==> src/rtl/reset_sequencer.sv <==
// Reset sequencer for the Ethernet datapath: waits for a filtered PLL lock, holds all
// downstream domains in reset, then releases them one by one with a fixed gap.
module reset_sequencer #(
    parameter int                   NUM_CH          = 4,
    parameter logic [NUM_CH-1:0]    ACTIVE_LOW_MASK = NUM_CH'(1'b1),
    parameter int                   LOCK_FILTER     = 4,
    parameter int                   HOLD_CYCLES     = 16,
    parameter int                   STAGE_GAP       = 8,
    parameter int                   CNT_W           = 8
) (
    input  logic                clk,
    input  logic                rst,
    input  logic                pll_lock,
    input  logic                sw_rst,
    output logic [NUM_CH-1:0]   ch_rst,
    output logic                done,
    output logic [7:0]          lock_loss_cnt
);

    localparam int IDX_W = (NUM_CH > 1) ? $clog2(NUM_CH) : 1;

    localparam logic [CNT_W-1:0]  CNT_ZERO   = {CNT_W{1'b0}};
    localparam logic [CNT_W-1:0]  CNT_ONE    = CNT_W'(1);
    localparam logic [CNT_W-1:0]  LOCK_LAST  = CNT_W'(LOCK_FILTER - 1);
    localparam logic [CNT_W-1:0]  HOLD_LAST  = CNT_W'(HOLD_CYCLES - 1);
    localparam logic [CNT_W-1:0]  GAP_LAST   = CNT_W'(STAGE_GAP - 1);
    localparam logic [IDX_W-1:0]  IDX_ZERO   = {IDX_W{1'b0}};
    localparam logic [IDX_W-1:0]  IDX_ONE    = IDX_W'(1);
    localparam logic [IDX_W-1:0]  LAST_IDX   = IDX_W'(NUM_CH - 1);
    // Output pattern with every channel held in reset, honouring each channel's polarity.
    localparam logic [NUM_CH-1:0] ASSERT_ALL = ~ACTIVE_LOW_MASK;

    typedef enum logic [1:0] {
        LOCK_WAIT = 2'd0,
        HOLD      = 2'd1,
        RELEASE   = 2'd2,
        RUN       = 2'd3
    } state_t;

    state_t             state_r;
    logic               sync_meta_r;
    logic               lock_s;
    logic [CNT_W-1:0]   lock_cnt_r;
    logic [CNT_W-1:0]   cnt_r;
    logic [IDX_W-1:0]   idx_r;
    logic               abort_s;

    // Two-flop synchroniser for the asynchronous PLL lock indicator.
    always_ff @(posedge clk or posedge rst) begin
        if (rst) begin
            sync_meta_r <= 1'b0;
            lock_s      <= 1'b0;
        end else begin
            sync_meta_r <= pll_lock;
            lock_s      <= sync_meta_r;
        end
    end

    // Abort request: only meaningful once lock has been accepted.
    always_comb begin
        if (state_r == LOCK_WAIT) begin
            abort_s = 1'b0;
        end else begin
            abort_s = !lock_s || sw_rst;
        end
    end

    // Sequencing FSM with registered channel resets, done flag and lock-loss counter.
    always_ff @(posedge clk or posedge rst) begin
        if (rst) begin
            state_r       <= LOCK_WAIT;
            lock_cnt_r    <= CNT_ZERO;
            cnt_r         <= CNT_ZERO;
            idx_r         <= IDX_ZERO;
            ch_rst        <= ASSERT_ALL;
            done          <= 1'b0;
            lock_loss_cnt <= 8'd0;
        end else if (abort_s) begin
            state_r    <= LOCK_WAIT;
            lock_cnt_r <= CNT_ZERO;
            cnt_r      <= CNT_ZERO;
            idx_r      <= IDX_ZERO;
            ch_rst     <= ASSERT_ALL;
            done       <= 1'b0;
            // A simultaneous sw_rst and lock loss still counts as one lock loss.
            if (!lock_s && (lock_loss_cnt != 8'hFF)) begin
                lock_loss_cnt <= lock_loss_cnt + 8'd1;
            end else begin
                lock_loss_cnt <= lock_loss_cnt;
            end
        end else begin
            case (state_r)
                LOCK_WAIT: begin
                    ch_rst <= ASSERT_ALL;
                    done   <= 1'b0;
                    cnt_r  <= CNT_ZERO;
                    idx_r  <= IDX_ZERO;
                    if (!lock_s || sw_rst) begin
                        lock_cnt_r <= CNT_ZERO;
                    end else if (lock_cnt_r == LOCK_LAST) begin
                        lock_cnt_r <= CNT_ZERO;
                        state_r    <= HOLD;
                    end else begin
                        lock_cnt_r <= lock_cnt_r + CNT_ONE;
                    end
                end
                HOLD: begin
                    if (cnt_r == HOLD_LAST) begin
                        cnt_r     <= CNT_ZERO;
                        ch_rst[0] <= ACTIVE_LOW_MASK[0];
                        if (NUM_CH == 1) begin
                            state_r <= RUN;
                            done    <= 1'b1;
                        end else begin
                            state_r <= RELEASE;
                            idx_r   <= IDX_ONE;
                        end
                    end else begin
                        cnt_r <= cnt_r + CNT_ONE;
                    end
                end
                RELEASE: begin
                    if (cnt_r == GAP_LAST) begin
                        cnt_r <= CNT_ZERO;
                        for (int i = 0; i < NUM_CH; i++) begin
                            if (IDX_W'(i) == idx_r) begin
                                ch_rst[i] <= ACTIVE_LOW_MASK[i];
                            end
                        end
                        if (idx_r == LAST_IDX) begin
                            state_r <= RUN;
                            done    <= 1'b1;
                        end else begin
                            idx_r <= idx_r + IDX_ONE;
                        end
                    end else begin
                        cnt_r <= cnt_r + CNT_ONE;
                    end
                end
                RUN: begin
                    done <= 1'b1;
                end
                default: begin
                    state_r    <= LOCK_WAIT;
                    lock_cnt_r <= CNT_ZERO;
                    cnt_r      <= CNT_ZERO;
                    idx_r      <= IDX_ZERO;
                    ch_rst     <= ASSERT_ALL;
                    done       <= 1'b0;
                end
            endcase
        end
    end

endmodule

==> config.mk <==
export PLATFORM = ihp-sg13g2
export DESIGN_NAME = reset_sequencer
export DESIGN_NICKNAME = d
export VERILOG_FILES = /design/src/rtl/reset_sequencer.sv
export SDC_FILE = /design/constraint.sdc
export NUM_CORES = 1
export LEC_CHECK = 0
export ABC_CLOCK_PERIOD_IN_PS = 1000
export BUFFER_PORTS_ARGS = -buffer_cell sg13g2_buf_2
export CAP_MARGIN = 0
export CELL_PAD_IN_SITES_DETAIL_PLACEMENT = 1
export CELL_PAD_IN_SITES_GLOBAL_PLACEMENT = 1
export CORE_AREA = 18 18 93 126
export DETAILED_ROUTE_END_ITERATION = 8
export DIE_AREA = 0 0 111 144
export GPL_TIMING_DRIVEN = 0
export PLACE_DENSITY = 0.77
export SYNTH_ARGS = -nofsm -noshare
export SYNTH_HDL_FRONTEND = slang
export SYNTH_SLANG_ARGS = --single-unit
export TNS_END_PERCENT = 10
==> constraint.sdc <==
create_clock -name clk -period 1 [get_ports clk]
set_input_delay 0.05 -clock clk [delete_from_list [all_inputs] [get_ports clk]]
set_output_delay 0.05 -clock clk [all_outputs]
set_load 0.02 [all_outputs]
==> summary.txt, run 1 <==
Die height = 144 um
Pwr/cell area = 690.2 mW/mm^2
Final hold slack = 0.1149 ns
Core ar. = 0.007875 mm^2
Grt ovf = 0
Worst VDD drop = 7.955 mV
Post-DR wirelength/cell = 24.42 um
Worst slew margin = 0.8939
Reg-to-reg startpoint = cnt_r[4]
Total routed wirelength = 6080 um
Hold Fails Final Rpt = 0
Tap cells = 0
Die span in x = 111 um
Post-Syn Nets = 195
CTS tree = done
Reg2reg path depth = 6
Clock latency on the worst-skew pair = 0.23 ns
Post-synth top area share = 0.5375
Crit. End Element = flip-flop
Clock Skew = 0.002774 ns
Initial Util = 0.4051
Total number of vias = 1477
Max H-tree Level = 3
Clock Sinks = 35
Max Cap Viol = 0
Worst-Margin Slew = 0.2660 ns
Root Buffer = buf_4
CP startpoint kind = flip-flop
Layout area overhead = 20.48%
First DRT Iteration DRCs = 65
Num CTS Buffers = 9
Status = complete, but fails checks
Largest net degree at the start of global routing = 9
IO Count = 17
CP Class = flip-flop to flip-flop
Unrepaired setup endpoints after global routing = yes
Cell taking the most area after synthesis = dfrbpq_1
Hold path startpoint = sw_rst
Period utilisation layout = 1.031
DRC Markers = 0
Fmax = 969.8 MHz
Sequential share of the synthesized area = 0.5375
Via density = 5.932
Fin. max-slew vios = 0
Gr usage total = 0.05573
Critical Path Start = cnt_r[4]
Antenna violations before repair = 0
Area contributors post-synth = dfrbpq_1 (54%), a21oi_1 (5.1%), nand2_1 (4.1%), nor2_1 (3.6%), nand3_1 (3.4%)
Mean Syn Cell Area = 16.70 um^2
Synthesized instance count = 191
First-pass GRT wire length = 9626 um
Post-synthesis register bit count = 35
Library cells used by synthesis = 28
WP data required = 1.11 ns
N_diodes = 0
Antenna-violating nets left = 0
CTS clk-pin slew, worst paths = 0.04 ns
Post-DP HPWL = 4314 um
Clk buf depth = 2
Die area = 0.01598 mm^2
Critical Path AT = 1.14 ns
Setup slack after layout = -0.03114 ns
DP Worst Slack = -0.2204 ns
Hold Crit Class = input pin to flip-flop
Placer Congestion = 0.4355
Max-fanout violation count = 0
Leakage = 245.6 nW
Vias in the first global route = 1494
Failing checks = negative setup slack
DRT Pass-1 Iters = 4
Synth Warn # = 1
# setup viols final = 6
Share of layout cells above drive strength 1 = 0.2651
Nets@finish = 250
Synthesized area = 0.003190 mm^2
Fillers = 549
Crit-path max FO = 3
IO Port Bufs = 16
Final worst path period need = 1.031 ns
Hold Path Stages = 4
Site Rows = 28
-- sequential cells by signal, indices dropped and copies added, names as in the netlist --
signal and cells:
done 1, lock_s 1, state_r 2, lock_cnt_r 8, idx_r 2, sync_meta_r 1
lock_loss_cnt 8, ch_rst 4, cnt_r 8
-- synthesized netlist by cell type, drive strengths merged --
cell type	number
nand4	9
nor3	6
inv	14
o21ai	11
nand2	18
and3	3
xor2	5
or2	5
nand3b	1
or3	2
xnor2	5
a21oi	18
nor2b	3
dfrbpq	35
mux2	3
nor2	17
and2	8
a221oi	2
nand2b	4
buf	6
nand3	12
nor4	4
-- stage by stage --
step / power, W / setup TNS, ns / util / area [um^2] / std cells
CTS: 0.002670 / -0.01899 / 0.4694 / 3696 / 236
detailed placement: 0.001989 / -3.696 / 0.4327 / 3407 / 217
global route: 0.002742 / -0.6835 / 0.4880 / 3843 / 249
global placement: 0.001982 / -7.918 / 0.4235 / 3335 / 207
finish: 0.002652 / -0.07718 / 0.4880 / 3843 / 249
floorplan: 0.001962 / 0 / - / 3190 / 191
-- path summary, 6_finish.rpt --
kind / to / slack (ns)
max reg2reg: ch_rst[3] / -0.03
max: ch_rst[3] / -0.03
min reg2reg: lock_s / 0.20
min: ch_rst[1] / 0.11
max in group asynchronous: ch_rst[3] / 0.12
min in group asynchronous: lock_cnt_r[6] / 0.28
-- layout make-up --
type,count,area (um^2),share of cell area
inverter,14,76.20,0.01983
multi-input combinational,136,1393,0.3626
clock buffer,9,130.6,0.03399
sequential,35,1740,0.4528
buffer,6,67.13,0.01747
clock inverter,5,27.22,0.007082
timing repair buffer,44,408.2,0.1062
-- kinds of logic (layout without fill, tap and decap cells) --
group                  count (synthesis)  count (layout)  share of synthesized area
buffers and inverters                 20              78                    0.04323
flip-flops                            35              35                     0.5375
multiplexers                           3               3                    0.01706
XOR/XNOR                              10              10                    0.04551
AO/OA/AOI/OAI                         31              31                    0.09158
AND/OR/NAND/NOR                       92              92                     0.2651
-- routing by layer --
metal   GRT usage  routed length (um)  vias to the layer above
Metal1          -                   -                      799
Metal2     0.1638                3868                      662
Metal4          0                  82                        0
Metal3    0.07012                2130                       16
Metal5          0                   0                        -
-- timing repair --
item | 4_1_cts | 5_1_grt
resized for setup | 25 | 14
endpoints found under the setup margin | 22 | 23
pin swaps | 10 | 12
hold buffers | 1 | 0
hold endpoints to repair | 1 | 0
setup buffers | 4 | 13
-- layout by cell type, fill, tap and decap left out, drive strengths merged --
cell,count
a21oi,18
a221oi,2
and2,8
and3,3
buf,58
dfrbpq,35
dlygate4sd3,1
inv,19
mux2,3
nand2,18
nand2b,4
nand3,12
nand3b,1
nand4,9
nor2,17
nor2b,3
nor3,6
nor4,4
o21ai,11
or2,5
or3,2
xnor2,5
xor2,5
-- power breakdown --
group	internal [W]	switching (W)	total (W)
combinational	0.0000225	0.0000401	0.0000626
sequential	0.00190	0.00000856	0.00191
clock	0.000344	0.000333	0.000678
total	0.00227	0.000382	0.00265
-- critical path, stage by stage (launching register included) --
cell,delay (ns)
dfrbpq_2,0.20
nor4_2,0.19
buf_1,0.11
buf_1,0.07
nand4_1,0.14
or2_1,0.15
a21oi_2,0.06
No activity file was read; power rests on OpenSTA's default activity.
==> run 2: changes to the inputs <==
ABC_AREA = 1   (was default)
CORE_AREA = 18 18 94 126   (was 18 18 93 126)
DIE_AREA = 0 0 112 144   (was 0 0 111 144)
PLACE_DENSITY = 0.78   (was 0.77)
==> run 2 against run 1 <==
  * The run still ends with negative setup slack unresolved
  * Via count is 6.0% higher
  * Area after synthesis is 1.3% higher
  * Die area up 0.90%
  * Sequential power rose by 15%
  * Power up 41%
  * Setup slack gained 0.012 ns
  * Critical endpoint is now cnt_r[2]
  * Largest cell class unchanged
==> summary.txt, run 2 <==
Unrepaired setup endpoints after global routing = yes (unchanged)
Final hold slack = 0.1545 ns (was 0.1149 ns)
Worst slew margin = 0.9024 (was 0.8939)
Antenna-violating nets left = 0 (unchanged)
WP data required = 1.12 ns (was 1.11 ns)
Post-DR wirelength/cell = 22.49 um (was 24.42 um)
Antenna violations before repair = 0 (unchanged)
Gr usage total = 0.05850 (was 0.05573)
DRC Markers = 0 (unchanged)
# setup viols final = 5 (was 6)
Nets@finish = 284 (was 250)
Share of layout cells above drive strength 1 = 0.2968 (was 0.2651)
Die span in x = 112 um (was 111 um)
Layout area overhead = 24.10% (was 20.48%)
Total power = 0.003730 W (was 0.002652 W)
Fin. max-slew vios = 0 (unchanged)
IO Port Bufs = 16 (unchanged)
Largest net degree at the start of global routing = 9 (unchanged)
Leakage = 237.4 nW (was 245.6 nW)
Vias in the first global route = 1614 (was 1494)
Final worst path period need = 1.019 ns (was 1.031 ns)
Max-fanout violation count = 0 (unchanged)
Worst-Margin Slew = 0.2447 ns (was 0.2660 ns)
Cell taking the most area after synthesis = dfrbpq_1 (unchanged)
Failing checks = negative setup slack (unchanged)
Clock latency on the worst-skew pair = 0.23 ns (about the same)
Status = complete, but fails checks (unchanged)
Root Buffer = buf_4 (unchanged)
Setup slack after layout = -0.01895 ns (was -0.03114 ns)
Die area = 0.01613 mm^2 (was 0.01598 mm^2)
Die height = 144 um (unchanged)
Reg-to-reg startpoint = lock_s (was cnt_r[4])
N_diodes = 0 (unchanged)
Post-Syn Nets = 215 (was 195)
Worst VDD drop = 10.87 mV (was 7.955 mV)
Final Non-Filler Cells = 283 (was 249)
IO Count = 17 (unchanged)
Synthesized instance count = 211 (was 191)
Critical Path Start = lock_s (was cnt_r[4])
Hold Crit Class = input pin to flip-flop (unchanged)
Max Cap Viol = 0 (unchanged)
Library cells used by synthesis = 26 (was 28)
CP startpoint kind = flip-flop (unchanged)
CTS clk-pin slew, worst paths = 0.04 ns (about the same)
Clk buf depth = 2 (unchanged)
Post-synth top area share = 0.5309 (was 0.5375)
Post-route setup TNS = -0.03504 ns (was -0.07718 ns)
Synth Flop Type = dfrbpq_1 (unchanged)
Post-DP HPWL = 4289 um (was 4314 um)
Core ar. = 0.007976 mm^2 (was 0.007875 mm^2)
Fmax = 981.4 MHz (was 969.8 MHz)
Top cells by instance count after synthesis = nand2_1 (39), dfrbpq_1 (35), nor2_1 (26), inv_1 (24), nor3_1 (15) (was dfrbpq_1 (35), a21oi_1 (18), nand2_1 (18), nor2_1 (16), inv_1 (14))
Count leader, synth = nand2_1 (was dfrbpq_1)
Hold path startpoint = sw_rst (unchanged)
Initial Util = 0.4049 (was 0.4051)
Placer Congestion = 0.4649 (was 0.4355)
Mean Syn Cell Area = 15.31 um^2 (was 16.70 um^2)
Post-placement cell count = 234 (was 217)
Synth Warn # = 1 (unchanged)
Total number of vias = 1566 (was 1477)
Grt ovf = 0 (unchanged)
Synthesized area = 0.003230 mm^2 (was 0.003190 mm^2)
Clock Skew = 0.003546 ns (was 0.002774 ns)
CTS tree = done (unchanged)
Most frequent cells in the layout = buf_1 (35), nand2_1 (29), inv_1 (27), dfrbpq_1 (27) (was buf_2 (22), buf_1 (22), dfrbpq_1 (21))
Via density = 5.534 (was 5.932)
Area contributors post-synth = dfrbpq_1 (53%), nand2_1 (8.8%), nor2_1 (5.8%), nor3_1 (4.2%), inv_1 (4.0%) (was dfrbpq_1 (54%), a21oi_1 (5.1%), nand2_1 (4.1%), nor2_1 (3.6%), nand3_1 (3.4%))
Max H-tree Level = 3 (unchanged)
Largest regs = cnt_r (8), lock_cnt_r (8), lock_loss_cnt (8) (unchanged)
Crit. End Element = flip-flop (unchanged)
Period utilisation layout = 1.019 (was 1.031)
First DRT Iteration DRCs = 77 (was 65)
Total routed wirelength = 6365 um (was 6080 um)
Sequential share of the synthesized area = 0.5309 (was 0.5375)
Crit-path max FO = 8 (was 3)
DRT Pass-1 Iters = 4 (unchanged)
Post-synthesis register bit count = 35 (unchanged)
Critical Path AT = 1.14 ns (about the same)
Hold Fails Final Rpt = 0 (unchanged)
CP Class = flip-flop to flip-flop (unchanged)
First-pass GRT wire length = 10300 um (was 9626 um)
Site Rows = 28 (unchanged)
Num CTS Buffers = 9 (unchanged)
Clock Sinks = 35 (unchanged)
Tap cells = 0 (unchanged)
Pwr/cell area = 930.6 mW/mm^2 (was 690.2 mW/mm^2)
Commonest non-fill, non-tap cell in the layout = buf_1
run 2: cell count changes after synthesis, moves of 4 or more:
cell     previous run  this run
nand3_1            12         7
nor3_1              6        15
nand2_1            18        39
nor2_2              1         7
a21oi_1            18        10
or2_1               5         0
nor2_1             16        26
buf_1               4         0
and2_1              8         1
nand4_1             9         2
inv_1              14        24
nand2_2             0         7
run 2: final timing paths:
check,end,slack (ns),depth (start not counted)
min in group asynchronous,lock_loss_cnt[4],0.35,3
min reg2reg,lock_s,0.19,0
max in group asynchronous,ch_rst[0],0.34,4
max reg2reg,cnt_r[2],-0.02,8
max,cnt_r[2],-0.02,8
min,lock_cnt_r[0],0.15,6
run 2: cell families (layout without fill, tap and decap cells):
family | after synthesis | after routing | share of synthesized area
compound gates | 24 | 24 | 0.07246
simple gates | 116 | 116 | 0.3034
xor+xnor | 7 | 7 | 0.03146
flops | 35 | 35 | 0.5309
buf+inv | 29 | 101 | 0.06180
run 2: critical path: stages (launching register included):
cell and delay (ns):
dfrbpq_2 0.19, nand2_2 0.06, buf_8 0.09, buf_16 0.07
nor2_2 0.10, nand2_2 0.12, and3_1 0.13, o21ai_1 0.10
nor2b_1 0.05
run 2: power by group:
group          internal, W  switching (W)  total (W)
clock network     0.000344       0.000351   0.000696
logic             0.000324       0.000505   0.000829
registers          0.00213      0.0000749    0.00220
total              0.00280       0.000931    0.00373
run 2: repair_timing:
action                                  CTS  global route
gates cloned                              0             0
setup buffers                            26            10
pin swaps                                16            21
endpoints found under the setup margin   26            28
resized for setup                        23            15
hold endpoints to repair                  1             0
hold buffers                              1             0
run 2: through the flow:
stage / utilization / setup slack, ns / cell area [um^2]
after floorplan: - / 0.02919 / 3235
after global routing: 0.5025 / -0.1143 / 4008
final: 0.5025 / -0.01895 / 4008
after CTS: 0.4848 / -0.004043 / 3866
after detailed placement: 0.4302 / -0.2436 / 3431
after global placement: 0.4238 / -0.2026 / 3380
run 2: area by class of cell:
class / count / area (um^2)
clock inverters: 5 / 27.22
clock buffers: 9 / 130.6
multi-input cells: 147 / 1406
flip-flops and latches: 35 / 1729
inverters: 27 / 156.0
plain buffers: 1 / 23.59
repair buffers: 59 / 535.2
fillers: 571 / 3968
run 2: layer usage:
layer	vias up	GRT usage	wire length (um)
Metal4	0	0	208
Metal5	-	0	0
Metal2	696	0.1734	3998
Metal3	26	0.07170	2158
Metal1	844	-	-
==> run 3: changes to the inputs <==
REMOVE_ABC_BUFFERS = 1   (was default)
SLEW_MARGIN = 15   (was default)
==> run 3 against run 2 <==
  * The run still ends with negative setup slack unresolved
  * Die area is the same
  * Combinational power increased by 13%
  * Hold slack got worse by 0.050 ns
  * Via count up 2.9%
  * Power up 2.7%
  * Clock power fell by 1%
  * Setup slack better by 0.0046 ns
  * Global-route usage decreased by 0.60 points
  * Maximum frequency increased by 0.45%
  * Sequential power about the same
  * Largest cell class unchanged
  * Highest routed layer unchanged
==> summary.txt, run 3 (synthesis results as in run 2) <==
Status = complete, but fails checks (unchanged)
Failing checks = negative setup slack (unchanged)
IO Count = 17 (unchanged)
Logic pwr share = 0.245 (was 0.222)
Hold Fails Final Rpt = 0 (unchanged)
Layout area overhead = 25.17% (was 24.10%)
Largest regs = cnt_r (8), lock_cnt_r (8), lock_loss_cnt (8) (unchanged)
Metal4 routed WL = 198 um (was 208 um)
DP Worst Slack = -0.2615 ns (was -0.2436 ns)
Max H-tree Level = 3 (unchanged)
Antenna-violating nets left = 0 (unchanged)
Die height = 144 um (unchanged)
Period utilisation layout = 1.014 (was 1.019)
Initial Util = 0.4049 (unchanged)
Hold path startpoint = sw_rst (unchanged)
Reg-to-reg startpoint = lock_s (unchanged)
Antenna violations before repair = 0 (unchanged)
Max Cap Viol = 0 (unchanged)
Total number of vias = 1612 (was 1566)
P_sw = 0.0009559 W (was 0.0009313 W)
Root Buffer = buf_4 (unchanged)
Clock latency on the worst-skew pair = 0.23 ns (about the same)
Leakage = 235.9 nW (was 237.4 nW)
Largest net degree at the start of global routing = 9 (unchanged)
CTS clk-pin slew, worst paths = 0.05 ns (was 0.04 ns)
Hold Path Sink = lock_cnt_r[3] (was lock_cnt_r[0])
Metal2 wire length = 3960 um (was 3998 um)
Placer Congestion = 0.4518 (was 0.4649)
Metal3 routed WL = 2215 um (was 2158 um)
Commonest non-fill, non-tap cell in the layout = buf_1 (unchanged)
Share of layout cells above drive strength 1 = 0.3310 (was 0.2968)
Terminus of the critical flop-to-flop path = cnt_r[2] (unchanged)
Crit-path max FO = 8 (unchanged)
Crit. End Element = flip-flop (unchanged)
WP data required = 1.12 ns (about the same)
Fmax = 985.9 MHz (was 981.4 MHz)
Critical Path AT = 1.13 ns (was 1.14 ns)
Clk network pwr share = 0.179 (was 0.187)
Die span in x = 112 um (unchanged)
Reg2reg path depth = 7 (was 8)
Tap cells = 0 (unchanged)
Core ar. = 0.007976 mm^2 (unchanged)
Final worst path period need = 1.014 ns (was 1.019 ns)
Unrepaired setup endpoints after global routing = yes (unchanged)
Final Util = 0.5068 (was 0.5025)
Die area = 0.01613 mm^2 (unchanged)
Nets@finish = 285 (was 284)
Gr usage total = 0.05247 (was 0.05850)
Fin. max-slew vios = 0 (unchanged)
Total routed wirelength = 6375 um (was 6365 um)
Reg2reg setup slack = -0.01 ns (was -0.02 ns)
Post-DP HPWL = 4135 um (was 4289 um)
Setup slack after layout = -0.01434 ns (was -0.01895 ns)
Vias in the first global route = 1579 (was 1614)
Via density = 5.676 (was 5.534)
Most frequent cells in the layout = buf_1 (37), inv_1 (28), nand2_1 (24) (was buf_1 (35), nand2_1 (29), inv_1 (27), dfrbpq_1 (27))
Pint = 0.002875 W (was 0.002798 W)
First-pass GRT wire length = 9309 um (was 10300 um)
Worst-Margin Slew = 0.2558 ns (was 0.2447 ns)
Grt ovf = 0 (unchanged)
Clock Sinks = 35 (unchanged)
Num CTS Buffers = 9 (unchanged)
Worst slew margin = 0.8980 (was 0.9024)
Max-fanout violation count = 0 (unchanged)
CTS tree = done (unchanged)
Flop pwr share = 0.576 (was 0.591)
Pwr/cell area = 947.6 mW/mm^2 (was 930.6 mW/mm^2)
First DRT Iteration DRCs = 106 (was 77)
DRC Markers = 0 (unchanged)
IO Port Bufs = 16 (unchanged)
Worst VDD drop = 5.513 mV (was 10.87 mV)
Hold Crit Class = input pin to flip-flop (unchanged)
Hold Path Stages = 5 (was 6)
CP Class = flip-flop to flip-flop (unchanged)
DRT Pass-1 Iters = 4 (unchanged)
Sw Share = 0.2495 (was 0.2497)
N_diodes = 0 (unchanged)
Post-DR wirelength/cell = 22.45 um (was 22.49 um)
Clk buf depth = 2 (unchanged)
Clock Skew = 0.006319 ns (was 0.003546 ns)
# setup viols final = 2 (was 5)
Site Rows = 28 (unchanged)
CP startpoint kind = flip-flop (unchanged)
-- run 3: routing by layer --
metal	part of all wire	global-route usage	vias to the layer above
Metal1	-	-	843
Metal2	0.62	0.1527	748
Metal3	0.35	0.06652	21
Metal4	0.031	0	0
Metal5	0	0	-
-- run 3: worst max-delay path by stage --
stage | from | slack [ns] | cells past startpoint | end
final | lock_s | -0.01 | 7 | cnt_r[2]
after global routing | lock_s | -0.10 | 7 | cnt_r[2]
after CTS | state_r[0] | -0.0008 | 7 | lock_cnt_r[7]
after detailed placement | lock_loss_cnt[0] | -0.26 | 9 | lock_loss_cnt[4]
after global placement | rst | -0.23 | 2 | lock_loss_cnt[7]
after floorplan | lock_loss_cnt[0] | -0.02 | 7 | lock_loss_cnt[0]
-- run 3: critical path, stage by stage (launching register included) --
cell	delay [ns]
dfrbpq_2	0.20
nand2_2	0.07
buf_8	0.10
nor2_2	0.09
nand2_2	0.14
and3_1	0.12
o21ai_1	0.11
nor2b_1	0.07
-- run 3: layout make-up --
cell class	instances	area (um^2)
Fill cell	557	3934
Sequential cell	35	1738
Multi-Input combinational cell	147	1439
Timing Repair Buffer	61	542.5
Inverter	27	165.1
Clock buffer	9	130.6
Clock inverter	5	27.22
-- run 3: through the flow --
stage	total power (W)	setup TNS, ns	instances	hold WS (ns)	instance area [um^2]
after floorplan	0.002645	-0.09909	209	0.08223	3182
after global placement	0.002808	-9.258	225	0.1410	3328
after detailed placement	0.002845	-4.070	232	0.1413	3378
after CTS	0.003678	-0.0008128	266	0.09659	3787
after global routing	0.004019	-1.208	284	0.09183	4042
final	0.003831	-0.01653	284	0.1043	4042
-- run 3: power by group through the flow --
stage	Sequential, W	Clock, W	Combinational, W
after floorplan	0.00226	0	0.000388
after global placement	0.00224	0	0.000571
after detailed placement	0.00224	0	0.000609
after CTS	0.00219	0.000705	0.000782
after global routing	0.00221	0.000769	0.00104
final	0.00221	0.000687	0.000938
-- run 3: repair_timing --
action                                 CTS  global route
endpoints found under the hold margin    1             0
cloned                                   0             0
setup endpoints to repair               25            27
pin swaps                               12            21
hold buffers                             1             0
resized for setup                       16            36
setup buffers                           19            18
